$ cat src/rtl/fp_pkg.sv
// Shared types and constants for the single-precision FP add unit.
// Holds the sequencer state encoding plus the operand unpack/classify helpers.
package fp_pkg;

  localparam logic [31:0] FP_QNAN    = 32'h7FC0_0000;
  localparam logic [31:0] FP_POS_INF = 32'h7F80_0000;
  localparam int EXP_W     = 8;
  localparam int MAN_W     = 23;
  localparam int EXP_MAX   = 255;
  localparam int MAX_SHIFT = 26;

  typedef enum logic [2:0] {
    ST_IDLE,
    ST_UNPACK,
    ST_ALIGN,
    ST_ADD,
    ST_NORM,
    ST_DONE
  } state_t;

  typedef struct packed {
    logic             sign;
    logic [EXP_W-1:0] exp;
    logic [MAN_W:0]   man;
  } fp_unp_t;

  typedef struct packed {
    logic nan;
    logic inf;
  } fp_cls_t;

  // Exponent 0 covers zeros and denormals; both flush to a signed zero.
  function automatic fp_unp_t fp_unpack(input logic [31:0] x);
    fp_unp_t u;
    u.sign = x[31];
    u.exp  = x[30:23];
    u.man  = (x[30:23] == '0) ? '0 : {1'b1, x[22:0]};
    return u;
  endfunction

  function automatic fp_cls_t fp_classify(input logic [31:0] x);
    fp_cls_t c;
    c.nan = (x[30:23] == 8'hFF) && (x[22:0] != '0);
    c.inf = (x[30:23] == 8'hFF) && (x[22:0] == '0);
    return c;
  endfunction

endpackage

$ cat src/rtl/fp_add_unit_lzc24.sv
// Combinational leading-zero counter over a 24-bit mantissa.
// An all-zero input reports 24.
module fp_add_unit_lzc24 (
  input  logic [23:0] value,
  output logic [4:0]  count
);

  // Ascending scan so the highest set bit has the final say.
  always_comb begin
    count = 5'd24;
    for (int i = 0; i < 24; i++) begin
      if (value[i]) count = 5'(23 - i);
    end
  end

endmodule

$ cat src/rtl/fp_add_unit.sv
// Multi-cycle IEEE-754 single-precision adder with truncation and flush-to-zero.
// Sequence IDLE->UNPACK->ALIGN->ADD->NORM->DONE; one write-back pulse per operation.
module fp_add_unit
  import fp_pkg::*;
#(
  parameter int REG_AW = 5
) (
  input  logic              clk,
  input  logic              rst,
  input  logic              start,
  input  logic [31:0]       fs,
  input  logic [31:0]       ft,
  input  logic [REG_AW-1:0] fd,
  output logic              busy,
  output logic              done,
  output logic [31:0]       result,
  output logic              wr_en,
  output logic [REG_AW-1:0] wr_addr
);

  state_t       state;
  logic [31:0]  fs_q, ft_q;
  fp_unp_t      ua, ub;
  logic         spec_vld;
  logic [31:0]  spec_val;
  logic         big_s, eff_sub;
  logic [7:0]   big_e;
  logic [23:0]  big_m, sm_m;
  logic [24:0]  sum;
  logic         sum_s;
  logic [7:0]   sum_e;

  // Unpack stage: split operands and resolve special-value outcomes early.
  fp_unp_t ua_c, ub_c;
  fp_cls_t ca_c, cb_c;
  logic        spec_vld_c;
  logic [31:0] spec_val_c;

  always_comb begin
    ua_c = fp_unpack(fs_q);
    ub_c = fp_unpack(ft_q);
    ca_c = fp_classify(fs_q);
    cb_c = fp_classify(ft_q);
    spec_vld_c = 1'b1;
    spec_val_c = FP_QNAN;
    if (ca_c.nan || cb_c.nan) begin
      spec_val_c = FP_QNAN;
    end else if (ca_c.inf && cb_c.inf) begin
      spec_val_c = (ua_c.sign != ub_c.sign) ? FP_QNAN : (FP_POS_INF | {ua_c.sign, 31'd0});
    end else if (ca_c.inf) begin
      spec_val_c = FP_POS_INF | {ua_c.sign, 31'd0};
    end else if (cb_c.inf) begin
      spec_val_c = FP_POS_INF | {ub_c.sign, 31'd0};
    end else if (ua_c.man == '0 && ub_c.man == '0) begin
      spec_val_c = {ua_c.sign & ub_c.sign, 31'd0};
    end else begin
      spec_vld_c = 1'b0;
    end
  end

  // Align stage: larger magnitude becomes A; the smaller mantissa is shifted down.
  logic        a_ge_b;
  fp_unp_t     big_c, small_c;
  logic [7:0]  diff_c;
  logic [23:0] sm_m_c;

  always_comb begin
    a_ge_b  = {ua.exp, ua.man} >= {ub.exp, ub.man};
    big_c   = a_ge_b ? ua : ub;
    small_c = a_ge_b ? ub : ua;
    diff_c  = big_c.exp - small_c.exp;
    sm_m_c  = (diff_c >= 8'(MAX_SHIFT)) ? '0 : (small_c.man >> diff_c);
  end

  // Add stage: the ordering guarantees the difference is never negative.
  logic [24:0] sum_c;
  assign sum_c = eff_sub ? ({1'b0, big_m} - {1'b0, sm_m}) : ({1'b0, big_m} + {1'b0, sm_m});

  // Normalize stage.
  logic [4:0]        lzc;
  logic signed [9:0] e_n;
  logic [22:0]       m_n;
  logic [31:0]       norm_res;

  fp_add_unit_lzc24 u_lzc (
    .value (sum[23:0]),
    .count (lzc)
  );

  always_comb begin
    if (sum[24]) begin
      m_n = sum[23:1];
      e_n = $signed({2'b00, sum_e}) + 10'sd1;
    end else begin
      m_n = sum[22:0] << lzc;
      e_n = $signed({2'b00, sum_e}) - $signed({5'd0, lzc});
    end
    if (spec_vld)
      norm_res = spec_val;
    else if (sum == '0)
      norm_res = '0;
    else if (e_n >= 10'(EXP_MAX))
      norm_res = FP_POS_INF | {sum_s, 31'd0};
    else if (e_n <= 10'sd0)
      norm_res = '0;
    else
      norm_res = {sum_s, e_n[7:0], m_n};
  end

  always_ff @(posedge clk or posedge rst) begin
    if (rst) begin
      state    <= ST_IDLE;
      busy     <= 1'b0;
      done     <= 1'b0;
      result   <= '0;
      wr_addr  <= '0;
      fs_q     <= '0;
      ft_q     <= '0;
      ua       <= '0;
      ub       <= '0;
      spec_vld <= 1'b0;
      spec_val <= '0;
      big_s    <= 1'b0;
      eff_sub  <= 1'b0;
      big_e    <= '0;
      big_m    <= '0;
      sm_m     <= '0;
      sum      <= '0;
      sum_s    <= 1'b0;
      sum_e    <= '0;
    end else begin
      case (state)
        ST_IDLE: begin
          if (start) begin
            fs_q    <= fs;
            ft_q    <= ft;
            wr_addr <= fd;
            busy    <= 1'b1;
            state   <= ST_UNPACK;
          end
        end
        ST_UNPACK: begin
          ua       <= ua_c;
          ub       <= ub_c;
          spec_vld <= spec_vld_c;
          spec_val <= spec_val_c;
          state    <= ST_ALIGN;
        end
        ST_ALIGN: begin
          big_s   <= big_c.sign;
          big_e   <= big_c.exp;
          big_m   <= big_c.man;
          sm_m    <= sm_m_c;
          eff_sub <= ua.sign ^ ub.sign;
          state   <= ST_ADD;
        end
        ST_ADD: begin
          sum   <= sum_c;
          sum_s <= big_s;
          sum_e <= big_e;
          state <= ST_NORM;
        end
        ST_NORM: begin
          result <= norm_res;
          done   <= 1'b1;
          state  <= ST_DONE;
        end
        ST_DONE: begin
          done  <= 1'b0;
          busy  <= 1'b0;
          state <= ST_IDLE;
        end
        default: state <= ST_IDLE;
      endcase
    end
  end

  assign wr_en = done;

endmodule

$ cat config.mk
export PLATFORM = ihp-sg13g2
export DESIGN_NAME = fp_add_unit
export DESIGN_NICKNAME = d
export VERILOG_FILES = /design/src/rtl/fp_pkg.sv /design/src/rtl/fp_add_unit_lzc24.sv /design/src/rtl/fp_add_unit.sv
export SDC_FILE = /design/constraint.sdc
export NUM_CORES = 1
export LEC_CHECK = 0
export BUFFER_PORTS_ARGS = -buffer_cell sg13g2_buf_4
export CELL_PAD_IN_SITES_DETAIL_PLACEMENT = 1
export CELL_PAD_IN_SITES_GLOBAL_PLACEMENT = 2
export CORE_ASPECT_RATIO = 1.4
export CORE_MARGIN = 24
export CORE_UTILIZATION = 45
export DETAILED_ROUTE_END_ITERATION = 16
export PLACE_DENSITY_LB_ADDON = 0.1
export SETUP_SLACK_MARGIN = 0.15
export SLEW_MARGIN = 15
export SYNTH_ARGS = -nofsm -noshare
export SYNTH_HDL_FRONTEND = slang
export SYNTH_SLANG_ARGS = --single-unit
$ cat constraint.sdc
create_clock -name clk -period 13.25 [get_ports clk]
set_clock_uncertainty 0.1 [all_clocks]
set_input_delay 2.65 -clock clk [delete_from_list [all_inputs] [get_ports clk]]
set_output_delay 2.65 -clock clk [all_outputs]
set_load 0.005 [all_outputs]
=== Yosys cells after proc, flatten, opt, wreduce, memory -nomap -nowiden ===
Index checks and enable logic that the tools add are counted.

* Shift-type cells: 2
* Eq/ne operators: 9
* Order comparisons: 4
* Bitwise operators: 2
* Add/sub/neg operators: 5
* Muxes and demuxes: 52
* Reduce and logical (&&, ||, !) cells: 21

{| class="wikitable"
|+ Operators by type and width
! cell !! count
|-
| two-way mux 32 bit || 11
|-
| two-way mux 5 bit || 16
|-
| two-way mux 24 bit || 3
|-
| zero test 24 bit || 2
|-
| zero test 23 bit || 2
|-
| nonzero test 23 bit || 2
|-
| two-way mux 33 bit || 1
|-
| greater-or-equal comparator 32 bit || 1
|-
| two-way mux 4 bit || 8
|-
| adder 24 x 24 -> 25 bit || 1
|-
| zero test 25 bit || 1
|-
| two-way mux 25 bit || 1
|-
| subtractor 24 x 24 -> 25 bit || 1
|-
| >> shifter 24 x 8 -> 24 bit || 1
|-
| two-way mux 23 bit || 1
|-
| left shift 23 x 5 -> 23 bit || 1
|-
| equality test 8 bit (second input constant) || 2
|-
| zero test 8 bit || 2
|-
| one-hot mux 3 bit (5 select lines) || 1
|-
| greater-or-equal comparator 10 x 9 -> 1 bit (second input constant) || 1
|-
| <= comparator 10 x 1 -> 1 bit (second input constant) || 1
|-
| two-way mux 10 bit || 1
|-
| adder 8 x 1 -> 9 bit (second input constant) || 1
|-
| subtractor 8 x 5 -> 9 bit || 1
|-
| 17 further kinds || 32
|}

* Flip-flop bits (word level): 297
* Bits of input ports: 72
* Output and inout port bits: 40
* Word-level logic and storage cells: 118

=== Logic depth before layout (Yosys ltp) ===
Gate-level depths: netlist (run 1).

* Word-level depth: 31
* Depth in mapped cells: 25
* Gate-level depth less buffers: 17

=== Cells and area by module ===
From an unflattened synthesis (run 1), not the netlist that was laid out.

* Cells, all modules: 2,052
* Area, all modules: 32,010.1 um2

{| class="wikitable"
|+ Modules (own cells, without submodules)
! module !! sequential area each (um2) !! cells an instance !! area an instance (um2) !! instances
|-
| fp_add_unit || 13,129.0 || 2,002 || 31,543.8 || 1
|-
| fp_add_unit_lzc24 || 0.0 || 50 || 466.3 || 1
|}

=== Least setup slack after synthesis (run 1) ===
OpenSTA, ideal clock, no wires.

* Path kind: input -> register
* From: in start
* To: reg ft_q[0]
* Required time: 13,028 ps
* Cell stages on the path: 5
* Library setup time: 122 ps
* Slack: 9,595 ps
* Arrival: 3,433 ps
* Path buffers: 3
* Path through: nand3b_1 buf_1 buf_1 buf_1 mux2_1

* Longest elaborated chain between the ends: 1

{| class="wikitable"
|+ RTL lines
! element !! line !! source
|-
| start: declaration || fp_add_unit.sv:10 || <nowiki>input logic start,</nowiki>
|-
| AND reduction 2 bit (no source line) || -- ||
|-
| end signal: assignment || fp_add_unit.sv:136 || <nowiki>ft_q <= ft;</nowiki>
|-
| end: declaration || fp_add_unit.sv:22 || <nowiki>logic [31:0] fs_q, ft_q;</nowiki>
|}

Every way passes these cells.
A chain may end at the register's enable or synchronous reset.

==> results of run 1 <==
area by class of cell:
type,count,area (µm²),area share
Multi-Input combinational cell,1543,17400,0.482
Sequential cell,268,13100,0.364
Timing Repair Buffer,291,2920,0.0809
Clock inverter,1,10.9,0.000302
Inverter,72,392,0.0109
Clock buffer,49,2220,0.0616
cell usage in the layout, fill, tap and decap left out, types with 29 or more instances in the layout:
cell,count
a21o_1,64
a21oi_1,76
a221oi_1,39
a22oi_1,29
and2_1,39
buf_1,180
buf_16,49
buf_4,111
dfrbpq_1,268
inv_1,72
mux2_1,273
nand2_1,252
nand2b_1,53
nand3_1,57
nor2_1,113
nor2b_1,41
nor3_1,41
nor4_1,35
o21ai_1,215
xnor2_1,67
logic make-up (layout without fill, tap and decap cells):
| logic type | Yosys count | in the layout |
|---|---|---|
| mux | 279 | 279 |
| buf+inv | 351 | 413 |
| flops | 268 | 268 |
| xor+xnor | 83 | 83 |
| simple gates | 753 | 753 |
| compound gates | 428 | 428 |
worst register-to-register path: stages (launching register included):
cell and delay (ns):
dfrbpq_1 0.28, nand2b_1 0.12, a21oi_1 0.07, o21ai_1 0.10
a21oi_1 0.09, o21ai_1 0.10, a21oi_1 0.14, o21ai_1 0.17
a21o_1 0.18, a21oi_1 0.22, a221oi_1 0.46, a21oi_1 0.25
o21ai_1 0.32, nand3b_1 0.15, nand3_1 0.22, a21oi_1 0.16
a21o_1 0.18, buf_1 0.17, buf_1 0.22, o21ai_1 0.11
Yosys cell counts, types with 4 or more instances:
cell type / instances
mux2_1: 273
dfrbpq_1: 268
nand2_1: 252
buf_1: 219
o21ai_1: 215
nor2_1: 113
a21oi_1: 76
inv_1: 72
xnor2_1: 67
a21o_1: 64
nand3_1: 57
nand2b_1: 53
nor2b_1: 41
nor3_1: 41
a221oi_1: 39
and2_1: 39
buf_2: 37
nor4_1: 35
a22oi_1: 29
or2_1: 28
nand4_1: 27
nand3b_1: 19
buf_4: 18
xor2_1: 16
or4_1: 12
and4_1: 9
and3_1: 8
mux4_1: 6
or3_1: 6
a21oi_2: 5
nor2_2: 4
nor4_2: 4
through the flow:
stage	area, µm²	setup WS (ns)	std cells	hold WS, ns
after floorplan	33300	5.77	2162	0.162
after global placement	33800	8.89	2174	0.176
after detailed placement	33800	8.83	2174	0.181
after CTS	36100	9.15	2224	0.189
after global routing	36100	8.82	2224	0.200
final	36100	9.15	2224	0.187
layer usage:
metal | part of all wire | track usage | vias to the layer above
Metal1 | - | - | 7741
Metal2 | 0.60 | 0.249 | 6975
Metal3 | 0.37 | 0.118 | 295
Metal4 | 0.032 | 0.00240 | 2
Metal5 | 0.000086 | 0 | -
registers in the layout (all words and copies together), names as in the netlist:
register,count
big_s,1
wr_addr,5
eff_sub,1
state,3
done,1
fs_q,32
big_m,24
ua,33
ub,33
busy,1
sm_m,24
sum_s,1
big_e,8
spec_val,3
result,32
sum_e,8
ft_q,32
spec_vld,1
sum,25
final timing paths:
kind / to / from / cells past startpoint / slack, ns
min in group asynchronous: ft_q[24] / rst / 2 / 2.66
max in group clk: fs_q[2] / start / 7 / 9.28
worst min register to register: result[17] / result[17] / 2 / 0.19
worst max-delay path: ua[3] / rst / 7 / 9.15
worst min-delay path: result[17] / result[17] / 2 / 0.19
worst max register to register: result[7] / sum[1] / 19 / 9.34
==> run_results.csv, run 1 <==
group,metric,value,unit
timing,grt_setup_unrepaired,"false",
synth,yosys-top-cells-area,"dfrbpq_1, mux2_1, o21ai_1, nand2_1, buf_1",
layout,antennaDiodeCount,0,
synth,yosys-mux-area-fraction,0.156,
synth,ys_ff_latch,268,
die,die-area,0.103,mm²
timing,relSlewSlack,0.743,
clock_network,clk_latency,0.27,ns
die,fp.dieH,370,µm
synth,synthXorXnorAreaFrac,0.0362,
place,io_buffers,111,
route,metal2Wirelength,41700,µm
grt,grt_max_degree,9,
critical_path,slowest_delay,0.27,ns
critical_path,cp.buffers_inverters,7,
run_status,status,"complete, no violations",
synth,syn_inst,2162,
die,initial_core_util,0.457,
timing,hold_viol_final,0,
worst_hold_path,hp-class,"reg -> reg",
clock_network,cts_sinks,268,
critical_path,critPathLaunchType,"input pin",
synth,synth_area,0.0333,mm²
timing,fin_crit_sh,0.309,
synth,yosysWarnings,1,
die,taps,0,
route,drtIter0Drc,927,
timing,tightest_slew,0.643,ns
die,num_io_pins,112,
critical_path,crit_slowest_cell,"buf_1",
critical_path,endpoint_kind,"asynchronous set/reset pin",
route,vias,15000,
clock_network,cts-root-buf,"buf_16",
layout,fin_nets,2291,
route,drt-pass1-iter-count,5,
route,avgRoutedWirePerCell,31.5,µm
die,die_w,278,µm
synth,syn_nets,2234,
clock_network,cts_tree,"built",
timing,setup_viol,0,
grt,antenna_found_initial,0,
synth,synth_compound_area_frac,0.132,
clock_network,clock_path_buffers,3,
grt,grt_pass1_wl,109000,µm
clock_network,cts_max_level,3,
route,routed_wl,70100,µm
timing,drv_fanout,0,
critical_path,crit_required,13.24,ns
route,metal3_length,26100,µm
place,gp_congestion,0.531,
timing,fmax,244,MHz
layout,area_delta_synth_final,8.43,%
critical_path,path_delay_family,"buffers and inverters",
clock_network,cts_buffers,43,
grt,track_usage,0.0891,
route,wl_metal4,2260,µm
timing,fin_tns_setup,0,ns
flow_run,cap_violations,0,
clock_network,cts_setup_buffers,0,
die,fp-row-count,84,
place,hpwl,57500,µm
clock_network,postCtsResizedCells,0,
critical_path,critPathMostFrequentCell,"buf_1",
route,drc_errors,0,
grt,grt_pass1_vias,15400,
synth,yosysTopAreaCellShare,0.395,
layout,fin_util,0.495,
critical_path,crit_arrival,4.09,ns
critical_path,worstPathMaxFanout,8,
layout,fillCellCount,4858,
critical_path,critPathKind,"in -> async",
timing,period_minus_slack,4.10,ns
route,antenna_left,0,
clock_network,clkTransAtPathRegs,0.02,ns
grt,overflow,0,
die,core-area,0.0729,mm²
synth,yosys.area_share.simple,0.198,
critical_path,cp_cell_sequence,"buf_4 > inv_1 > buf_1 > buf_1 > buf_1 > buf_1 > buf_1",
layout,drive_gt1_frac,0.0805,
synth,synth_comb_area_leader,"simple AND/OR/NAND/NOR gates",
synth,syn_area_per_cell,15.4,µm²
route,viasPerCell,6.75,
synth,synth_seq_area_share,0.395,
timing,maxSlewViolCount,0,
synth,synth.distinct_cells,37,
clock_network,hold_buffers,0,
synth,synth_ff_type,"dfrbpq_1",
synth,yosys.area.top_type,"dfrbpq_1",
Power of run 1 is not shown: default switching activity piles up to over one toggle a cycle in this logic, so the estimate is an artifact.
==> run 2: changes to the inputs <==
--- a/config.mk
+++ b/config.mk
@@ -10,7 +10,7 @@
 export CELL_PAD_IN_SITES_GLOBAL_PLACEMENT = 2
 export CORE_ASPECT_RATIO = 1.4
 export CORE_MARGIN = 24
-export CORE_UTILIZATION = 45
+export CORE_UTILIZATION = 42
 export DETAILED_ROUTE_END_ITERATION = 16
 export PLACE_DENSITY_LB_ADDON = 0.1
 export SETUP_SLACK_MARGIN = 0.15
==> constraint.sdc (replaced) <==
create_clock -name clk -period 4 [get_ports clk]
set_clock_uncertainty 0.1 [all_clocks]
set_input_delay 0.8 -clock clk [delete_from_list [all_inputs] [get_ports clk]]
set_output_delay 0.8 -clock clk [all_outputs]
set_load 0.005 [all_outputs]
==> run 2 against run 1 <==
Cell count grew 0.90%. Flip-flop and latch count is the same. Non-clock buffer count rose by 20. Clock-buffer cell count is the same. Critical endpoint is now result[4]. Largest cell class unchanged.
==> run_results.csv, run 2 (synthesized netlist as in run 1, its figures left out) <==
group,metric,value,unit
critical_path,crit_arrival,3.55,ns
timing,setup_viol,0,
route,avgRoutedWirePerCell,33.6,µm
die,die-area,0.109,mm²
grt,grt_max_degree,9,
route,drtIter0Drc,934,
die,initial_core_util,0.426,
die,fp-row-count,87,
grt,grt_pass1_vias,15900,
timing,grt_setup_unrepaired,"false",
critical_path,critPathKind,"reg -> reg",
grt,track_usage,0.0908,
die,fp.dieH,381,µm
timing,hold_viol_final,0,
timing,fmax,286,MHz
timing,fin_tns_setup,0,ns
grt,overflow,0,
route,vias,15300,
clock_network,cts_sinks,268,
timing,tightest_slew,0.540,ns
route,drt-pass1-iter-count,4,
critical_path,r2r-start,"sum[1]",
die,die_w,286,µm
critical_path,endpoint_kind,"flip-flop",
layout,fin_nets,2311,
timing,drv_fanout,0,
clock_network,clkTransAtPathRegs,0.02,ns
layout,layout_commonest_cell,"mux2_1",
critical_path,critPathLaunchType,"flip-flop",
layout,drive_gt1_frac,0.0869,
place,pre_cts_slack,0.409,ns
place,io_buffers,111,
clock_network,cts_buffers,43,
grt,grt_pass1_wl,116000,µm
clock_network,cts-root-buf,"buf_16",
route,viasPerCell,6.80,
layout,layout_common_cells,"mux2_1, dfrbpq_1, nand2_1",
place,place_area,0.0340,mm²
critical_path,r2r_setup_slack,0.50,ns
layout,seqCellArea,0.0131,mm²
critical_path,worstPathMaxFanout,8,
timing,period_minus_slack,3.50,ns
critical_path,crit_required,4.05,ns
worst_hold_path,min_to,"sum[20]",
clock_network,cts_tree,"built",
flow_run,cap_violations,0,
critical_path,rr_endpoint,"result[4]",
die,taps,0,
timing,relSlewSlack,0.784,
die,core-area,0.0781,mm²
route,routed_wl,75500,µm
timing,maxSlewViolCount,0,
clock_network,clock_path_buffers,3,
clock_network,cts_max_level,3,
layout,largest_registers,"ua (33), ub (33)",
layout,area_delta_synth_final,9.01,%
worst_hold_path,min_from,"sum[20]",
die,num_io_pins,112,
critical_path,worstRegToRegCells,19,
layout,stdcell_count,2244,
place,gp_congestion,0.513,
layout,antennaDiodeCount,0,
grt,antenna_found_initial,0,
route,drc_errors,0,
layout,design_area,0.0363,mm²
worst_hold_path,holdPathStages,2,
worst_hold_path,hp-class,"reg -> reg",
place,place_inst,2189,
run_status,status,"complete, no violations",
clock_network,hold_buffers,0,
place,hpwl,62500,µm
route,antenna_left,0,
layout,fillCellCount,5280,
clock_network,clk_latency,0.27,ns
layout,multi_input_area,0.0174,mm²
timing,fin_crit_sh,0.875,
timing,worst_slack,0.502,ns
-- run 2: through the flow --
stage / utilization / hold WS, ns
final: 0.464 / 0.180
after floorplan: - / 0.162
after global routing: 0.464 / 0.196
after CTS: 0.463 / 0.181
after detailed placement: 0.435 / 0.174
after global placement: 0.435 / 0.171
-- run 2: layer usage --
| metal | routed length, µm | global-route usage | up-vias |
|---|---|---|---|
| Metal1 | - | - | 7777 |
| Metal2 | 44500 | 0.253 | 7165 |
| Metal3 | 27800 | 0.119 | 323 |
| Metal4 | 3200 | 0.00543 | 2 |
| Metal5 | 9 | 0 | - |
-- run 2: layout make-up --
type / instances / area share
timing repair buffer: 311 / 0.0858
multi-input combinational: 1543 / 0.480
clock buffer: 49 / 0.0613
inverter: 72 / 0.0109
sequential: 268 / 0.362
clock inverter: 1 / 0.000300
-- run 2: critical path, stage by stage (launching register included) --
cell,delay [ns]
dfrbpq_1,0.30
nand2b_1,0.12
a21oi_1,0.07
o21ai_1,0.10
a21oi_1,0.09
o21ai_1,0.10
a21oi_1,0.12
o21ai_1,0.16
a21o_1,0.18
a21oi_1,0.09
a221oi_1,0.15
buf_1,0.16
a21oi_1,0.17
o21ai_1,0.30
nor2_1,0.11
mux2_1,0.17
a221oi_1,0.46
buf_2,0.25
a21o_1,0.13
o21ai_1,0.05
-- run 2: what timing repair did --
action | in CTS | in global routing
gates resized for setup | 0 | 0
endpoints found under the setup margin | 0 | 8
hold endpoints to repair | 0 | 0
setup buffers | 0 | 5
-- run 2: how the worst max path moves through the flow --
stage / start / endpoint / slack, ns / depth (start not counted)
after global placement: ua[25] / sm_m[8] / 0.63 / 19
after global routing: sum[1] / result[5] / 0.17 / 19
after detailed placement: ua[25] / sm_m[8] / 0.41 / 19
final: sum[1] / result[4] / 0.50 / 19
after floorplan: rst / big_e[0] / 0.60 / 1
after CTS: ua[25] / sm_m[8] / 0.36 / 19
Power of run 2 is left out for the same reason.
==> run 3: changes to the inputs <==
--- a/config.mk
+++ b/config.mk
@@ -13,6 +13,7 @@
 export CORE_UTILIZATION = 42
 export DETAILED_ROUTE_END_ITERATION = 16
 export PLACE_DENSITY_LB_ADDON = 0.1
+export RECOVER_POWER = 50
 export SETUP_SLACK_MARGIN = 0.15
 export SLEW_MARGIN = 15
 export SYNTH_ARGS = -nofsm -noshare
==> run 3 against run 2 <==
Cell count stayed put. Critical path depth stayed put. Core utilization hardly changed. Largest cell class unchanged.
==> run_results.csv, run 3 (synthesized netlist as in run 1, its figures left out) <==
group,metric,value,unit
run_status,status,"complete, no violations",
route,viasPerCell,6.83,
layout,fin_nets,2311,
critical_path,worstRegToRegCells,19,
worst_hold_path,min_to,"result[0]",
clock_network,cts_max_level,3,
layout,antennaDiodeCount,0,
route,routed_wl,75600,µm
route,drtIter0Drc,938,
critical_path,r2r_setup_slack,0.47,ns
route,avgRoutedWirePerCell,33.7,µm
clock_network,postCtsResizedCells,0,
die,num_io_pins,112,
timing,worst_slack,0.468,ns
critical_path,cp_cell_sequence,"nand2b_1 > a21oi_1 > o21ai_1 > a21oi_1 > o21ai_1 > a21oi_1 > o21ai_1 > a21o_1 > a21oi_1 > a221oi_1 > buf_1 > a21oi_1 > o21ai_1 > nor2_1 > mux2_1 > a221oi_1 > buf_2 > a21o_1 > o21ai_1",
place,pre_cts_slack,0.409,ns
grt,grt_pass1_vias,15900,
timing,fin_crit_sh,0.883,
critical_path,rr_endpoint,"result[5]",
route,vias,15300,
timing,relSlewSlack,0.776,
clock_network,cts_buffers,43,
die,core-area,0.0781,mm²
critical_path,slowest_delay,0.46,ns
clock_network,cts_tree,"built",
worst_hold_path,min_from,"result[0]",
place,io_buffers,111,
grt,grt_pass1_wl,116000,µm
timing,hold_viol_final,0,
place,place_inst,2189,
clock_network,clkTransAtPathRegs,0.02,ns
timing,fin_tns_setup,0,ns
critical_path,crit_required,4.05,ns
worst_hold_path,holdPathStages,2,
layout,area_delta_synth_final,8.91,%
clock_network,hold_buffers,0,
layout,multi_input_area,0.0174,mm²
die,fp-row-count,87,
layout,layout_commonest_cell,"mux2_1",
timing,fmax,283,MHz
timing,holdWs,0.177,ns
timing,drv_fanout,0,
critical_path,crit_slowest_cell,"a221oi_1",
layout,layout_common_cells,"mux2_1, dfrbpq_1, nand2_1",
timing,setup_viol,0,
route,drt-pass1-iter-count,5,
die,taps,0,
critical_path,r2r-start,"sum[1]",
critical_path,critPathKind,"reg -> reg",
grt,antenna_found_initial,0,
route,antenna_left,0,
layout,stdcell_count,2244,
timing,tightest_slew,0.561,ns
critical_path,path_delay_family,"compound AO/OA/AOI/OAI gates",
clock_network,clk_latency,0.27,ns
grt,track_usage,0.0908,
timing,maxSlewViolCount,0,
critical_path,crit_path_start,"sum[1]",
route,drc_errors,0,
timing,grt_setup_unrepaired,"false",
layout,fillCellCount,5284,
critical_path,cp.buffers_inverters,2,
worst_hold_path,hp-class,"reg -> reg",
die,die_w,286,µm
layout,largest_registers,"ua (33), ub (33)",
critical_path,critPathLaunchType,"flip-flop",
grt,overflow,0,
die,initial_core_util,0.426,
die,die-area,0.109,mm²
clock_network,clock_path_buffers,3,
flow_run,cap_violations,0,
grt,grt_max_degree,9,
critical_path,worstPathMaxFanout,8,
place,hpwl,62500,µm
layout,drive_gt1_frac,0.0651,
clock_network,cts_sinks,268,
die,fp.dieH,381,µm
critical_path,crit_arrival,3.58,ns
clock_network,cts-root-buf,"buf_16",
timing,period_minus_slack,3.53,ns
critical_path,endpoint_kind,"flip-flop",
critical_path,worst-path-stages,19,
place,gp_congestion,0.513,
layout,seqCellArea,0.0131,mm²
[run 3: cell count changes in the layout (fill, tap and decap cells not counted), sizes merged]
cell | before | now
buf | 360 | 319
dlygate4sd2 | 0 | 41
[run 3: repair_timing]
item / in CTS / in global routing
setup endpoints to repair: 0 / 8
setup buffers: 0 / 5
hold endpoints to repair: 0 / 0
[run 3: final cells by class]
class | instances | share of cell area
Clock buffer | 49 | 0.0614
Clock inverter | 1 | 0.000301
Inverter | 72 | 0.0108
Multi-Input combinational cell | 1543 | 0.480
Sequential cell | 268 | 0.362
Timing Repair Buffer | 311 | 0.0850
[run 3: tightest hold or removal path, stage by stage, from the launching register on]
cell	delay [ns]
dfrbpq_1	0.17
nand2_1	0.03
o21ai_1	0.04
[run 3: worst max path at each step]
stage / end / slack, ns
floorplan: big_e[0] / 0.60
global placement: sm_m[8] / 0.63
detailed placement: sm_m[8] / 0.41
CTS: sm_m[8] / 0.36
global route: result[5] / 0.17
finish: result[5] / 0.47
[run 3: metal layers]
| metal | routed length [µm] | vias to the layer above | global-route usage |
|---|---|---|---|
| Metal3 | 27800 | 358 | 0.119 |
| Metal4 | 3870 | 4 | 0.00543 |
| Metal2 | 44000 | 7180 | 0.253 |
| Metal5 | 8 | - | 0 |
| Metal1 | - | 7775 | - |
[run 3: through the flow]
step,util,area (µm²)
floorplan,-,33300
global placement,0.435,34000
detailed placement,0.435,34000
CTS,0.463,36200
global route,0.464,36200
finish,0.464,36200
Power of run 3 is left out for the same reason.
